==> config.mk <==
export PLATFORM = asap7
export DESIGN_NAME = i2c_target
export DESIGN_NICKNAME = d
export VERILOG_FILES = /design/src/rtl/i2c_target.sv
export SDC_FILE = /design/constraint.sdc
export NUM_CORES = 1
export LEC_CHECK = 0
export BUFFER_PORTS_ARGS = -buffer_cell BUFx2_ASAP7_75t_R
export CORE_MARGIN = 1
export CORE_UTILIZATION = 53
export CORNER = WC
export CTS_CLUSTER_SIZE = 25
export DETAILED_ROUTE_END_ITERATION = 10
export GPL_TIMING_DRIVEN = 0
export HOLD_SLACK_MARGIN = 15.0
export PLACE_DENSITY = 0.78
export SYNTH_ARGS = -nofsm -noshare
export SYNTH_HDL_FRONTEND = slang
export SYNTH_SLANG_ARGS = --single-unit
export TNS_END_PERCENT = 100
==> constraint.sdc <==
# times in ps, capacitances in fF
create_clock -name clk -period 460 [get_ports clk]
set_input_delay 0 -clock clk [delete_from_list [all_inputs] [get_ports clk]]
set_output_delay 0 -clock clk [all_outputs]
set_load 0.5 [all_outputs]
==> src/rtl/i2c_target.sv <==
// I2C target: oversampled SCL/SDA, START/STOP detection, 7-bit address match,
// byte receive to local logic and byte transmit from local logic, open-drain SDA.
module i2c_target #(
  parameter logic [6:0] DEV_ADDR    = 7'h2A,
  parameter int         SYNC_STAGES = 2
) (
  input  logic       clk,
  input  logic       reset,
  input  logic       scl_in,
  input  logic       sda_in,
  output logic       sda_oe,
  output logic [7:0] rx_data,
  output logic       rx_valid,
  input  logic [7:0] tx_data,
  output logic       tx_load,
  output logic       rw_flag,
  output logic       busy,
  output logic       addr_hit
);

  typedef enum logic [2:0] {
    IDLE, ADDR, ADDR_ACK, WR_DATA, WR_ACK, RD_DATA, RD_ACK, WAIT_STOP
  } state_t;

  state_t state, state_nxt;

  logic [SYNC_STAGES-1:0] scl_sync, sda_sync;
  logic scl_s, sda_s, scl_d, sda_d;
  logic scl_rise, scl_fall, start, stop;

  logic [7:0] sh_reg, sh_nxt, byte_in, rx_data_nxt;
  logic [2:0] bit_cnt, cnt_nxt;
  logic       phase, phase_nxt;
  logic       oe_nxt, rx_valid_nxt, tx_load_nxt, rw_nxt, busy_nxt, hit_nxt;
  logic       last_bit, match;

  // Input synchronisers idle high like the bus itself
  always_ff @(posedge clk) begin
    if (reset) begin
      scl_sync <= '1;
      sda_sync <= '1;
      scl_d    <= 1'b1;
      sda_d    <= 1'b1;
    end else begin
      scl_sync <= {scl_sync[SYNC_STAGES-2:0], scl_in};
      sda_sync <= {sda_sync[SYNC_STAGES-2:0], sda_in};
      scl_d    <= scl_s;
      sda_d    <= sda_s;
    end
  end

  assign scl_s    = scl_sync[SYNC_STAGES-1];
  assign sda_s    = sda_sync[SYNC_STAGES-1];
  assign scl_rise = scl_s & ~scl_d;
  assign scl_fall = ~scl_s & scl_d;
  assign start    = sda_d & ~sda_s & scl_s;
  assign stop     = ~sda_d & sda_s & scl_s;
  assign byte_in  = {sh_reg[6:0], sda_s};
  assign last_bit = scl_rise && (bit_cnt == 3'd7);
  assign match    = (byte_in[7:1] == DEV_ADDR);

  always_ff @(posedge clk) begin
    if (reset) state <= IDLE;
    else       state <= state_nxt;
  end

  always_comb begin
    state_nxt = state;
    if (stop)       state_nxt = IDLE;
    else if (start) state_nxt = ADDR;
    else begin
      case (state)
        ADDR:     if (last_bit) state_nxt = match ? ADDR_ACK : WAIT_STOP;
        ADDR_ACK: if (scl_fall && phase) state_nxt = rw_flag ? RD_DATA : WR_DATA;
        WR_DATA:  if (last_bit) state_nxt = WR_ACK;
        WR_ACK:   if (scl_fall && phase) state_nxt = WR_DATA;
        RD_DATA:  if (scl_fall && phase) state_nxt = RD_ACK;
        RD_ACK: begin
          if (scl_rise && sda_s)       state_nxt = WAIT_STOP;
          else if (scl_fall && phase)  state_nxt = RD_DATA;
        end
        default: state_nxt = state;
      endcase
    end
  end

  // phase marks the second half of a two-fall sequence (ACK slot, or byte end on reads)
  always_comb begin
    oe_nxt       = sda_oe;
    sh_nxt       = sh_reg;
    cnt_nxt      = bit_cnt;
    phase_nxt    = phase;
    rx_data_nxt  = rx_data;
    rx_valid_nxt = 1'b0;
    tx_load_nxt  = 1'b0;
    rw_nxt       = rw_flag;
    busy_nxt     = busy;
    hit_nxt      = 1'b0;
    if (stop) begin
      oe_nxt    = 1'b0;
      busy_nxt  = 1'b0;
      phase_nxt = 1'b0;
      cnt_nxt   = 3'd0;
    end else if (start) begin
      oe_nxt    = 1'b0;
      busy_nxt  = 1'b1;
      phase_nxt = 1'b0;
      cnt_nxt   = 3'd0;
    end else begin
      case (state)
        ADDR: if (scl_rise) begin
          sh_nxt  = byte_in;
          cnt_nxt = bit_cnt + 3'd1;
          if (bit_cnt == 3'd7 && match) begin
            rw_nxt  = byte_in[0];
            hit_nxt = 1'b1;
          end
        end
        ADDR_ACK: if (scl_fall) begin
          if (!phase) begin
            oe_nxt    = 1'b1;
            phase_nxt = 1'b1;
            if (rw_flag) begin
              tx_load_nxt = 1'b1;
              sh_nxt      = tx_data;
            end
          end else begin
            phase_nxt = 1'b0;
            cnt_nxt   = 3'd0;
            oe_nxt    = rw_flag & ~sh_reg[7];
            if (rw_flag) sh_nxt = {sh_reg[6:0], 1'b0};
          end
        end
        WR_DATA: if (scl_rise) begin
          sh_nxt  = byte_in;
          cnt_nxt = bit_cnt + 3'd1;
          if (bit_cnt == 3'd7) begin
            rx_data_nxt  = byte_in;
            rx_valid_nxt = 1'b1;
          end
        end
        WR_ACK: if (scl_fall) begin
          oe_nxt    = ~phase;
          phase_nxt = ~phase;
        end
        RD_DATA: begin
          if (scl_rise) begin
            cnt_nxt = bit_cnt + 3'd1;
            if (bit_cnt == 3'd7) phase_nxt = 1'b1;
          end else if (scl_fall) begin
            if (phase) begin
              oe_nxt    = 1'b0;
              phase_nxt = 1'b0;
            end else begin
              oe_nxt = ~sh_reg[7];
              sh_nxt = {sh_reg[6:0], 1'b0};
            end
          end
        end
        RD_ACK: begin
          if (scl_rise && !sda_s) begin
            tx_load_nxt = 1'b1;
            sh_nxt      = tx_data;
            phase_nxt   = 1'b1;
          end else if (scl_fall && phase) begin
            oe_nxt    = ~sh_reg[7];
            sh_nxt    = {sh_reg[6:0], 1'b0};
            phase_nxt = 1'b0;
            cnt_nxt   = 3'd0;
          end
        end
        default: oe_nxt = 1'b0;
      endcase
    end
  end

  always_ff @(posedge clk) begin
    sh_reg <= sh_nxt;
    if (reset) begin
      sda_oe   <= 1'b0;
      bit_cnt  <= 3'd0;
      phase    <= 1'b0;
      rx_data  <= 8'h00;
      rx_valid <= 1'b0;
      tx_load  <= 1'b0;
      rw_flag  <= 1'b0;
      busy     <= 1'b0;
      addr_hit <= 1'b0;
    end else begin
      sda_oe   <= oe_nxt;
      bit_cnt  <= cnt_nxt;
      phase    <= phase_nxt;
      rx_data  <= rx_data_nxt;
      rx_valid <= rx_valid_nxt;
      tx_load  <= tx_load_nxt;
      rw_flag  <= rw_nxt;
      busy     <= busy_nxt;
      addr_hit <= hit_nxt;
    end
  end

endmodule

# Word level (Yosys, flattened, before mapping)
# Index checks and enable logic that the tools add are counted.
totals:
  regBits: 35
  out_inout_bits: 14
  in_bits: 12
classes:
  eq_ne: 34
  n_reduce_logical: 25
  bitwise_logic: 19
  n_addsub: 1
  mux: 52
op_table:
  columns: ["cell", "count"]
  rows:
  - ["2-to-1 mux 8 bit", 10]
  - ["2-to-1 mux 3 bit", 14]
  - ["case mux 8 bit (4 select lines)", 1]
  - ["inequality test 2 bit, second input constant", 14]
  - ["inequality test 3 bit, second input constant", 9]
  - ["2-to-1 mux 1 bit", 22]
  - ["AND reduction 7 bit", 3]
  - ["case mux 3 bit (6 select lines)", 1]
  - ["== test 3 bit, second input constant", 4]
  - ["NOT 1 bit", 12]
  - ["AND reduction 6 bit", 2]
  - ["AND reduction 10 bit", 1]
  - ["AND reduction 5 bit", 2]
  - ["OR reduction 5 bit", 2]
  - ["case mux 3 bit (3 select lines)", 1]
  - ["nonzero test 4 bit", 2]
  - ["bitwise AND 1 bit", 7]
  - ["== test 7 x 6 -> 1 bit, second input constant", 1]
  - ["nonzero test 7 bit", 1]
  - ["== test 3 x 2 -> 1 bit, second input constant", 2]
  - ["nonzero test 6 bit", 1]
  - ["OR reduction 3 bit", 2]
  - ["logical AND 1 bit", 5]
  - ["case mux 1 bit (5 select lines)", 1]
  - ["other kinds (9)", 11]

# Depth between registers and ports, before layout
# Gate-level depths: netlist (run 1).
depth:
  ltp_word: 7
  depth_mapped: 9
  ltp_nobuf: 6

# Worst setup path after synthesis (run 1)
# OpenSTA, ideal clock, no wires.
synth_timing:
  path_type: "register to register"
  start: "register state[2]"
  end: "register sh_reg[5]"
  path_stages_with_launch: 9
  setup_time_ps: 28.2
  arrival_time_ps: 426.1
  path_buffers: 2
  setup_slack_ps: 5.7
  synth_period_minus_slack_ps: 454.3
  required_time_ps: 431.8
  cell_sequence: "DFFHQNx1 -> INVx1 -> AND2x2 -> OA211x2 -> OR5x1 -> BUFx6f -> BUFx12f -> NAND2x1 -> OA21x2"
synth_via:
  elab_chain_len: 4
  elab_cells_between_ends: 16
  classes_between: "12 x eq/ne; 1 x mux; 3 x reduce/logical"
synth_rtl:
  columns: ["element", "line", "rtl"]
  rows:
  - ["start: declaration", "25", "state_t state, state_nxt;"]
  - ["start signal: assignment", "64", "else state <= state_nxt;"]
  - ["== test 3 x 2 -> 1 bit or == test 3 x 1 -> 1 bit (tied branches)", "110", "case (state)"]
  - ["OR reduction 2 bit (no source line)", null, null]
  - ["inequality test 2 x 1 -> 1 bit (no source line) or nonzero test 4 bit (tied branches)", null, null]
  - ["AND reduction 10 bit (no source line)", null, null]
  - ["end signal: assignment", "178", "sh_reg <= sh_nxt;"]
  - ["end: declaration", "31", "logic [7:0] sh_reg, sh_nxt, byte_in, rx_data_nxt;"]
# Several ways; a longest one is shown, not always the timed one.
# A chain may end at the register's enable or synchronous reset.

# Worst setup path in the final report (run 1)
layout_timing:
  start: "register state[2]"
  end: "register sh_reg[3]"
# The elaborated chain is that of the path after synthesis.

==> flow_summary.ini, run 1 <==
[route]
route.m4.wl_um = 64
routed_via_density = 6.48
drtIter0Drc = 48
routed_wire_length_per_instance_um = 1.63
antenna_left = 0
drt-m2-wl_um = 214
drcViolationCount = 0
num_vias = 2469
dr.pass1.iters = 4
finalWirelength_um = 620
dr_wl_m3_um = 322

[grt]
grt_pass1_vias = 2205
grt_max_degree = 16
m3_usage_pct = 18.4
grt_overflow_total = 0
grt-busiest-layer = M3
use_m4_pct = 2.54
grt_use_m2_pct = 18.1
track_usage_pct = 8.66
grt_first_pass_wirelength_um = 983

[floorplanning]
die_w_um = 9.46
core_um2 = 53.9
die_y_um = 9.46
pin_count = 26
dieArea_um2 = 89.4
start_util_pct = 54.6
rows = 27

[cts]
cts_made_buffers = 5
root_buffer = BUFx2
cts.sinks = 35
cts_max_path_buffers = 2
cts_tree = built
clk_latency_ps = 79
clkTransAtPathRegs_ps = 55
h-tree-depth = 2

[outcome]
violations = setup timing
outcome = finished with violations

[final_layout]
fillers = 271
antenna-diode-count = 0
fin_area_um2 = 38.3
area_growth_pct = 30.1
multi_input_area_um2 = 15.8
fin_nets = 338
drive_gt1_share_pct = 50.2
regArea_um2 = 10.2

[yosys]
ys_seq_area_share_pct = 34.6
ys_seq_elements = 35
ys_warn_count = 1
synth.distinct_cells = 28
postSynthNetCount = 261
synth_area_um2 = 29.5
syn_avg_cell_area_um2 = 0.118
synthCells = 249

[worst_setup_path]
crit_path_end_kind = flip-flop
critical_path_class = reg -> reg
path_cells = BUFx3 > NOR2x2 > AO21x1 > AO21x1 > OR5x1 > BUFx6f > BUFx6f > NAND2x1 > OA21x2
required_ps = 519
worstPathMaxFanout = 5
cpPeakStageDelay_ps = 114
arrival_ps = 524
slowest_stage = DFFHQNx1
start_kind = flip-flop

[pwr]
leakagePower_nw = 555
p_sw_mw = 0.0544
p_total_mw = 0.203
clockPowerShare_pct = 29.2
combinationalPowerShare_pct = 23.1
intPower_mw = 0.148
p_per_area_mw_per_mm2 = 5280
switching_share_pct = 26.9
ir_drop_uv = 1620
seq_power_share_pct = 47.7

[sta]
hold_viol_final = 0
setup_viol = 7
timing.fmax_mhz = 2150
relSlewSlack_pct = 67.1
finalMaxSlewViolations = 0
rsz0062_at_grt = true
worst_pin_slew_ps = 105
period_needed_ps = 465
finalCritPeriodShare_pct = 101
finClkSkew_ps = 8.16
setup_ws_ps = -5.06

[placed_design]
gp_congestion = 0.537
io_buffer_count = 25
placed_cell_area_um2 = 32.9
dp_hpwl_um = 407

[run]
drv_cap = 0

[min_path]
hold_class = in -> reg
-- placed cells by master, fill, tap and decap left out, drive strengths merged --
cell	count
AND2	12
AND3	11
AND4	2
AND5	1
AO21	20
AO221	1
AO32	6
AOI21	6
AOI211	2
AOI22	1
AOI221	2
BUF	105
DFFHQN	35
INV	34
NAND2	21
NOR2	12
OA21	11
OA211	18
OR2	5
OR3	5
OR4	13
OR5	3
XOR2	1
-- stage by stage --
| stage | cells | util, % | hold slack (ps) | setup slack (ps) | TNS (ps) |
|---|---|---|---|---|---|
| after floorplan | 249 | - | 11.6 | 5.71 | 0 |
| after global placement | 328 | 60.9 | 40.5 | -22.5 | -117 |
| after detailed placement | 328 | 60.9 | 41.4 | -23.5 | -124 |
| after CTS | 372 | 69.2 | 23.7 | -3.99 | -8.51 |
| after global routing | 381 | 71.1 | 23.3 | -10.1 | -62.3 |
| final | 381 | 71.1 | 26.7 | -5.06 | -20.3 |
-- cell type report --
cell class | instances | area share, %
clock buffer | 8 | 2.81
sequential | 35 | 26.6
buffer | 25 | 6.39
tap | 54 | 4.11
inverter | 34 | 4.22
multi-input combinational | 153 | 41.3
timing repair buffer | 72 | 14.6
-- worst max-delay path, delay by kind of cell, from the launching register on --
| family | cells | cell delay [ps] |
|---|---|---|
| compound gates | 3 | 104 |
| buf+inv | 3 | 116 |
| flops | 1 | 114 |
| simple gates | 3 | 110 |
-- layer usage --
layer  vias to the layer above  part of all wire, %
M1                        1003                    -
M2                        1290                   35
M3                         156                   52
M4                          20                   10
M5                           0                  3.2
M6                           0                    0
M7                           -                    0
-- path summary, 6_finish.rpt --
| kind | startpoint | end | slack (ps) | cells after the start |
|---|---|---|---|---|
| worst max-delay path | state[2]$_SDFFE_PP0P_ | sh_reg[3]$_DFFE_PP_ | -5 | 9 |
| worst min-delay path | scl_in | scl_sync[0]$_SDFF_PP1_ | 27 | 5 |
| worst max register to register | state[2]$_SDFFE_PP0P_ | sh_reg[3]$_DFFE_PP_ | -5 | 9 |
| worst min register to register | scl_sync[0]$_SDFF_PP1_ | scl_sync[1]$_SDFF_PP1_ | 68 | 1 |
-- repair_timing --
action / CTS / global route
hold endpoints to repair: 13 / 0
setup buffers: 10 / 10
pin swaps: 4 / 5
hold buffers: 27 / 0
endpoints found under the setup margin: 11 / 18
gates resized for setup: 12 / 6
-- Yosys cell counts (all sizes together) --
master  count  area, µm²
NAND2      21       1.84
OA21       11       1.12
BUF        27       2.36
NOR2       12       1.05
DFFHQN     35       10.2
INV        34       1.55
AND5        1      0.117
AO21       20       1.75
AOI221      2      0.408
AOI21       6      0.700
OR3         5      0.437
OR5         3      0.350
AND4        2      0.204
AND2       12       1.05
AOI22       1      0.146
AOI211      2      0.350
XOR2        1      0.160
OA211      18       2.10
OR4        13       1.33
AND3       11      0.962
AO32        6      0.700
AO221       1      0.146
OR2         5      0.437
-- power groups by stage --
stage          sequential, mW  combinational [mW]  clock (mW)
2_1_floorplan          0.0967              0.0354           0
3_3_place_gp           0.0983              0.0392           0
3_5_place_dp           0.0984              0.0395           0
4_1_cts                0.0956              0.0439      0.0592
5_1_grt                0.0975              0.0488      0.0614
6_report               0.0967              0.0468      0.0591
-- cells by family after synthesis --
logic type             count (synthesis)  share of synthesized area, %
XOR/XNOR                               1                         0.544
AND/OR/NAND/NOR                       85                          26.4
AO/OA/AOI/OAI                         67                          25.2
buffers and inverters                 61                          13.3
flip-flops                            35                          34.6
Power figures use the tool's default switching activity.
==> run 2: changes to the inputs <==
==> constraint.sdc (replaced) <==
# times in ps, capacitances in fF
create_clock -name clk -period 460 [get_ports clk]
set_input_delay 92 -clock clk [delete_from_list [all_inputs] [get_ports clk]]
set_output_delay 92 -clock clk [all_outputs]
set_load 0.5 [all_outputs]
==> run 2 against run 1 <==
Compared with the run above: register-to-register slack improved by 2 ps; cell count fell by 6.8%; combinational power fell by 8.1%; fmax rose by 0.47%; sequential share of layout area up 1.3 points; the flow still finishes with violations (setup timing); worst hold slack improved by 13 ps; flip-flop and latch count is the same; largest power group unchanged; clock skew fell by 0.53 ps; largest cell class unchanged.
==> flow_summary.ini, run 2 (synthesis results as in run 1) <==
[final_layout]
fin_nets = 312
fin_area_um2 = 36.6
antenna-diode-count = 0
final_common_cell = BUFx2
drive_gt1_share_pct = 45.8
area_growth_pct = 24.0
final_cell_mix = BUFx2 (61), DFFHQNx1 (35), INVx1 (29), AO21x1 (20), OA211x2 (18)

[run]
drv_cap = 0

[placed_design]
io_buffer_count = 25
placed_cell_area_um2 = 32.9
gp_congestion = 0.537
dp_hpwl_um = 407

[route]
route.m4.wl_um = 54
dr.pass1.iters = 3
routed_wire_length_per_instance_um = 1.59
drt-m2-wl_um = 212
dr_wl_m3_um = 280
drcViolationCount = 0
num_vias = 2354
finalWirelength_um = 565
antenna_left = 0
routed_via_density = 6.63
dr.max_layer_used = M5
drtIter0Drc = 49

[sta]
relSlewSlack_pct = 69.0
timing.fmax_mhz = 2160
finalMaxSlewViolations = 0
finClkSkew_ps = 7.63
setup_ws_ps = -2.89
worst_pin_slew_ps = 99.2
finalCritPeriodShare_pct = 101
hold_viol_final = 0
rsz0062_at_grt = true
hold_slack_ps = 39.9
period_needed_ps = 463
setup_viol = 7

[floorplanning]
die_y_um = 9.46
core_um2 = 53.9
start_util_pct = 54.6
dieArea_um2 = 89.4
pin_count = 26
die_w_um = 9.46
rows = 27

[worst_setup_path]
critical_path_class = reg -> reg
reg2regPathDepth = 9
cpPeakStageDelay_ps = 114
arrival_ps = 522
crit_path_end_kind = flip-flop
required_ps = 519
slowest_stage = DFFHQNx1
start_kind = flip-flop
path_cells = BUFx3 > NOR2x2 > AO21x1 > AO21x1 > OR5x1 > BUFx6f > BUFx6f > NAND2x1 > OA21x2
rrSetupSlack_ps = -3
worstPathMaxFanout = 5

[pwr]
switching_share_pct = 26.6
p_per_area_mw_per_mm2 = 5440
combinationalPowerShare_pct = 21.6
ir_drop_uv = 1590
intPower_mw = 0.145
clockPowerShare_pct = 29.7
leakagePower_nw = 536
p_sw_mw = 0.0528
seq_power_share_pct = 48.6

[cts]
clk_latency_ps = 79
cts_hold_buffers = 0
root_buffer = BUFx2
cts_tree = built
h-tree-depth = 2
cts_max_path_buffers = 2
clkTransAtPathRegs_ps = 54
cts_made_buffers = 5
cts.sinks = 35

[min_path]
min_path_cells = 2
hold_class = in -> reg

[grt]
grt_overflow_total = 0
track_usage_pct = 7.94
grt_first_pass_wirelength_um = 905
grt_max_degree = 16
grt_pass1_vias = 2097

[outcome]
violations = setup timing
outcome = finished with violations
## run 2: per-layer routing
layer	track usage, %	up-vias
M4	2.64	18
M3	16.2	160
M7	0	-
M6	0	0
M5	2.75	0
M1	-	951
M2	16.9	1225
## run 2: stage by stage
stage / instances / utilization, % / worst slack, ps / setup TNS, ps / power [mW]
detailed placement: 328 / 60.9 / -23.5 / -124 / 0.138
global route: 355 / 67.8 / -9.72 / -55.3 / 0.204
floorplan: 249 / - / 5.71 / 0 / 0.132
global placement: 328 / 60.9 / -22.5 / -117 / 0.137
CTS: 345 / 65.6 / -3.99 / -8.51 / 0.196
finish: 355 / 67.8 / -2.89 / -10.6 / 0.199
## run 2: final timing paths
check | from | end
max | state[2]$_SDFFE_PP0P_ | sh_reg[3]$_DFFE_PP_
min | scl_in | scl_sync[0]$_SDFF_PP1_
max reg2reg | state[2]$_SDFFE_PP0P_ | sh_reg[3]$_DFFE_PP_
min reg2reg | scl_sync[0]$_SDFF_PP1_ | scl_sync[1]$_SDFF_PP1_
## run 2: what timing repair did
action                     CTS  global route
pin swaps                    4             5
setup buffers               10            10
resized for setup           12             8
setup endpoints to repair   11            18
## run 2: cell type report
| type | instances | area (µm²) |
|---|---|---|
| Fill cell | 301 | 17.4 |
| Multi-Input combinational cell | 153 | 15.8 |
| Sequential cell | 35 | 10.2 |
| Timing Repair Buffer | 45 | 3.72 |
| Buffer | 26 | 2.54 |
| Inverter | 34 | 1.62 |
| Tap cell | 54 | 1.57 |
| Clock buffer | 8 | 1.08 |
## run 2: power groups by stage
stage               Sequential [mW]  Clock [mW]  Combinational [mW]
global route                 0.0974      0.0615              0.0453
detailed placement           0.0984           0              0.0395
finish                       0.0967      0.0591              0.0430
CTS                          0.0956      0.0592              0.0409
global placement             0.0983           0              0.0392
floorplan                    0.0967           0              0.0354
## run 2: critical path, delay by kind of cell (launching register included)
kind	cells	cell delay (ps)
compound gates	3	104
buf+inv	3	115
flops	1	114
simple gates	3	109
==> run 3: changes to the inputs <==
--- a/config.mk
+++ b/config.mk
@@ -6,6 +6,7 @@
 export NUM_CORES = 1
 export LEC_CHECK = 0
 export BUFFER_PORTS_ARGS = -buffer_cell BUFx2_ASAP7_75t_R
+export CORE_ASPECT_RATIO = 2
 export CORE_MARGIN = 1
 export CORE_UTILIZATION = 53
 export CORNER = WC
==> run 3 against run 2 <==
Compared with the run above: the flow still finishes with violations (setup timing); utilization rose by 0.86 points; clock power fell by 25%; sequential power decreased by 0.4%; largest power group unchanged.
==> flow_summary.ini, run 3 (synthesis results as in run 1) <==
[worst_setup_path]
crit_path_end_kind = flip-flop
required_ps = 520
path_buf_inv = 4
rrSetupSlack_ps = -12
start_kind = flip-flop
crit_family = simple AND/OR/NAND/NOR gates
slowest_stage = DFFHQNx1
cpPeakStageDelay_ps = 90
rr_startpoint = scl_sync[1]$_SDFF_PP1_
reg2reg_to = sh_reg[5]$_DFFE_PP_
worstPathMaxFanout = 6
path_cells = BUFx6f > INVx5 > OR3x1 > OA211x2 > OR5x1 > BUFx6f > BUFx12f > NAND2x2 > OA21x2
reg2regPathDepth = 9
crit_top_cell = BUFx6f
critical_path_class = reg -> reg
arrival_ps = 532

[route]
dr.pass1.iters = 2
route.m4.wl_um = 32
drcViolationCount = 0
routed_via_density = 6.05
routed_wire_length_per_instance_um = 1.61
antenna_left = 0
drtIter0Drc = 39
num_vias = 2304
drt-m2-wl_um = 190
finalWirelength_um = 612
dr_wl_m3_um = 369

[sta]
finalCritPeriodShare_pct = 103
setup_viol = 8
timing.fmax_mhz = 2120
relSlewSlack_pct = 68.5
setup_ws_ps = -12.4
hold_viol_final = 0
finClkSkew_ps = 8.48
finalMaxSlewViolations = 0
period_needed_ps = 472
rsz0062_at_grt = true
worst_pin_slew_ps = 101

[floorplanning]
die_w_um = 7.27
rows = 38
dieArea_um2 = 91.2
pin_count = 26
die_y_um = 12.5
start_util_pct = 54.8
core_um2 = 53.7

[pwr]
switching_share_pct = 29.0
leakagePower_nw = 529
intPower_mw = 0.130
p_per_area_mw_per_mm2 = 4990
clockPowerShare_pct = 24.1
p_sw_mw = 0.0533
ir_drop_uv = 3430
combinationalPowerShare_pct = 23.5
seq_power_share_pct = 52.4
p_total_mw = 0.184

[final_layout]
antenna-diode-count = 0
fin_area_um2 = 36.9
fin_nets = 316
final_cells = 381
area_growth_pct = 25.2
drive_gt1_share_pct = 45.6
final_core_util_pct = 68.6
fillers = 296
regArea_um2 = 10.2
final_common_cell = BUFx2
final_cell_mix = BUFx2 (64), DFFHQNx1 (35), INVx1 (30), AO21x1 (20), OA211x2 (18)
multi_input_area_um2 = 15.7

[cts]
cts.sinks = 35
cts_made_buffers = 5
cts_max_path_buffers = 2
cts_tree = built
clk_latency_ps = 81
root_buffer = BUFx2
clkTransAtPathRegs_ps = 51
cts_hold_buffers = 0
h-tree-depth = 2

[outcome]
outcome = finished with violations
violations = setup timing

[placed_design]
dp_hpwl_um = 455
placed_cell_area_um2 = 33.5
gp_congestion = 0.548
pre_cts_ws_ps = -26.0
io_buffer_count = 25
placed_cells = 350

[grt]
grt_first_pass_wirelength_um = 962
track_usage_pct = 8.31
grt_max_degree = 16
grt_overflow_total = 0
grt_pass1_vias = 2120

[run]
drv_cap = 0

[min_path]
hold_class = in -> reg
min_path_cells = 3
hp-start = tx_data[0]
min_to = sh_reg[0]$_DFFE_PP_
[run 3: cell types whose count changed in the layout (fill, tap and decap cells not counted), sizes merged]
cell,previous run,this run
INV,34,35
BUF,79,82
[run 3: metal layers]
| metal | vias up | part of all wire, % | GRT usage [%] |
|---|---|---|---|
| M5 | 0 | 3.3 | 3.09 |
| M2 | 1207 | 31 | 13.9 |
| M4 | 28 | 5.2 | 2.40 |
| M3 | 110 | 60 | 20.0 |
| M7 | - | 0 | 0 |
| M1 | 959 | - | - |
| M6 | 0 | 0 | 0 |
[run 3: worst max-delay path by stage]
stage                                 from  slack, ps  cells past startpoint             endpoint
detailed placement   state[2]$_SDFFE_PP0P_        -26                      8  sh_reg[5]$_DFFE_PP_
CTS                  state[2]$_SDFFE_PP0P_         -7                      9  sh_reg[5]$_DFFE_PP_
floorplan            state[2]$_SDFFE_PP0P_          6                      8  sh_reg[5]$_DFFE_PP_
finish              scl_sync[1]$_SDFF_PP1_        -12                      9  sh_reg[5]$_DFFE_PP_
global placement     state[2]$_SDFFE_PP0P_        -29                      8  sh_reg[5]$_DFFE_PP_
global route        scl_sync[1]$_SDFF_PP1_        -22                      9  sh_reg[5]$_DFFE_PP_
[run 3: stage by stage]
step | TNS, ps | hold WS (ps)
after floorplan | 0 | 67.4
after global placement | -165 | 67.9
after detailed placement | -125 | 68.5
after CTS | -34.9 | 36.9
after global routing | -142 | 30.5
final | -78.9 | 38.6
[run 3: power groups by stage]
| stage | combinational [mW] | sequential (mW) | clock (mW) |
|---|---|---|---|
| after CTS | 0.0420 | 0.0959 | 0.0450 |
| after global placement | 0.0395 | 0.0985 | 0 |
| after floorplan | 0.0354 | 0.0967 | 0 |
| after global routing | 0.0454 | 0.0969 | 0.0471 |
| after detailed placement | 0.0400 | 0.0983 | 0 |
| final | 0.0433 | 0.0963 | 0.0443 |
[run 3: cell type report]
type / instances / area share (%)
well taps: 76 / 6.01
plain buffers: 25 / 6.64
repair buffers: 50 / 10.7
multi-input cells: 153 / 42.6
inverters: 34 / 4.35
clock inverters: 1 / 0.198
flip-flops and latches: 35 / 27.7
clock buffers: 7 / 1.86
[run 3: worst min-delay path: cells and delay by family]
| kind | cells | cell delay (ps) |
|---|---|---|
| AO/OA/AOI/OAI | 2 | 29 |
| buffers and inverters | 1 | 24 |
[run 3: timing repair]
action / 4_1_cts / 5_1_grt
setup endpoints to repair: 11 / 19
gates resized for setup: 14 / 3
endpoints found under the hold margin: 0 / 0
pin swaps: 6 / 7
gates cloned: 0 / 1
setup buffers: 11 / 13
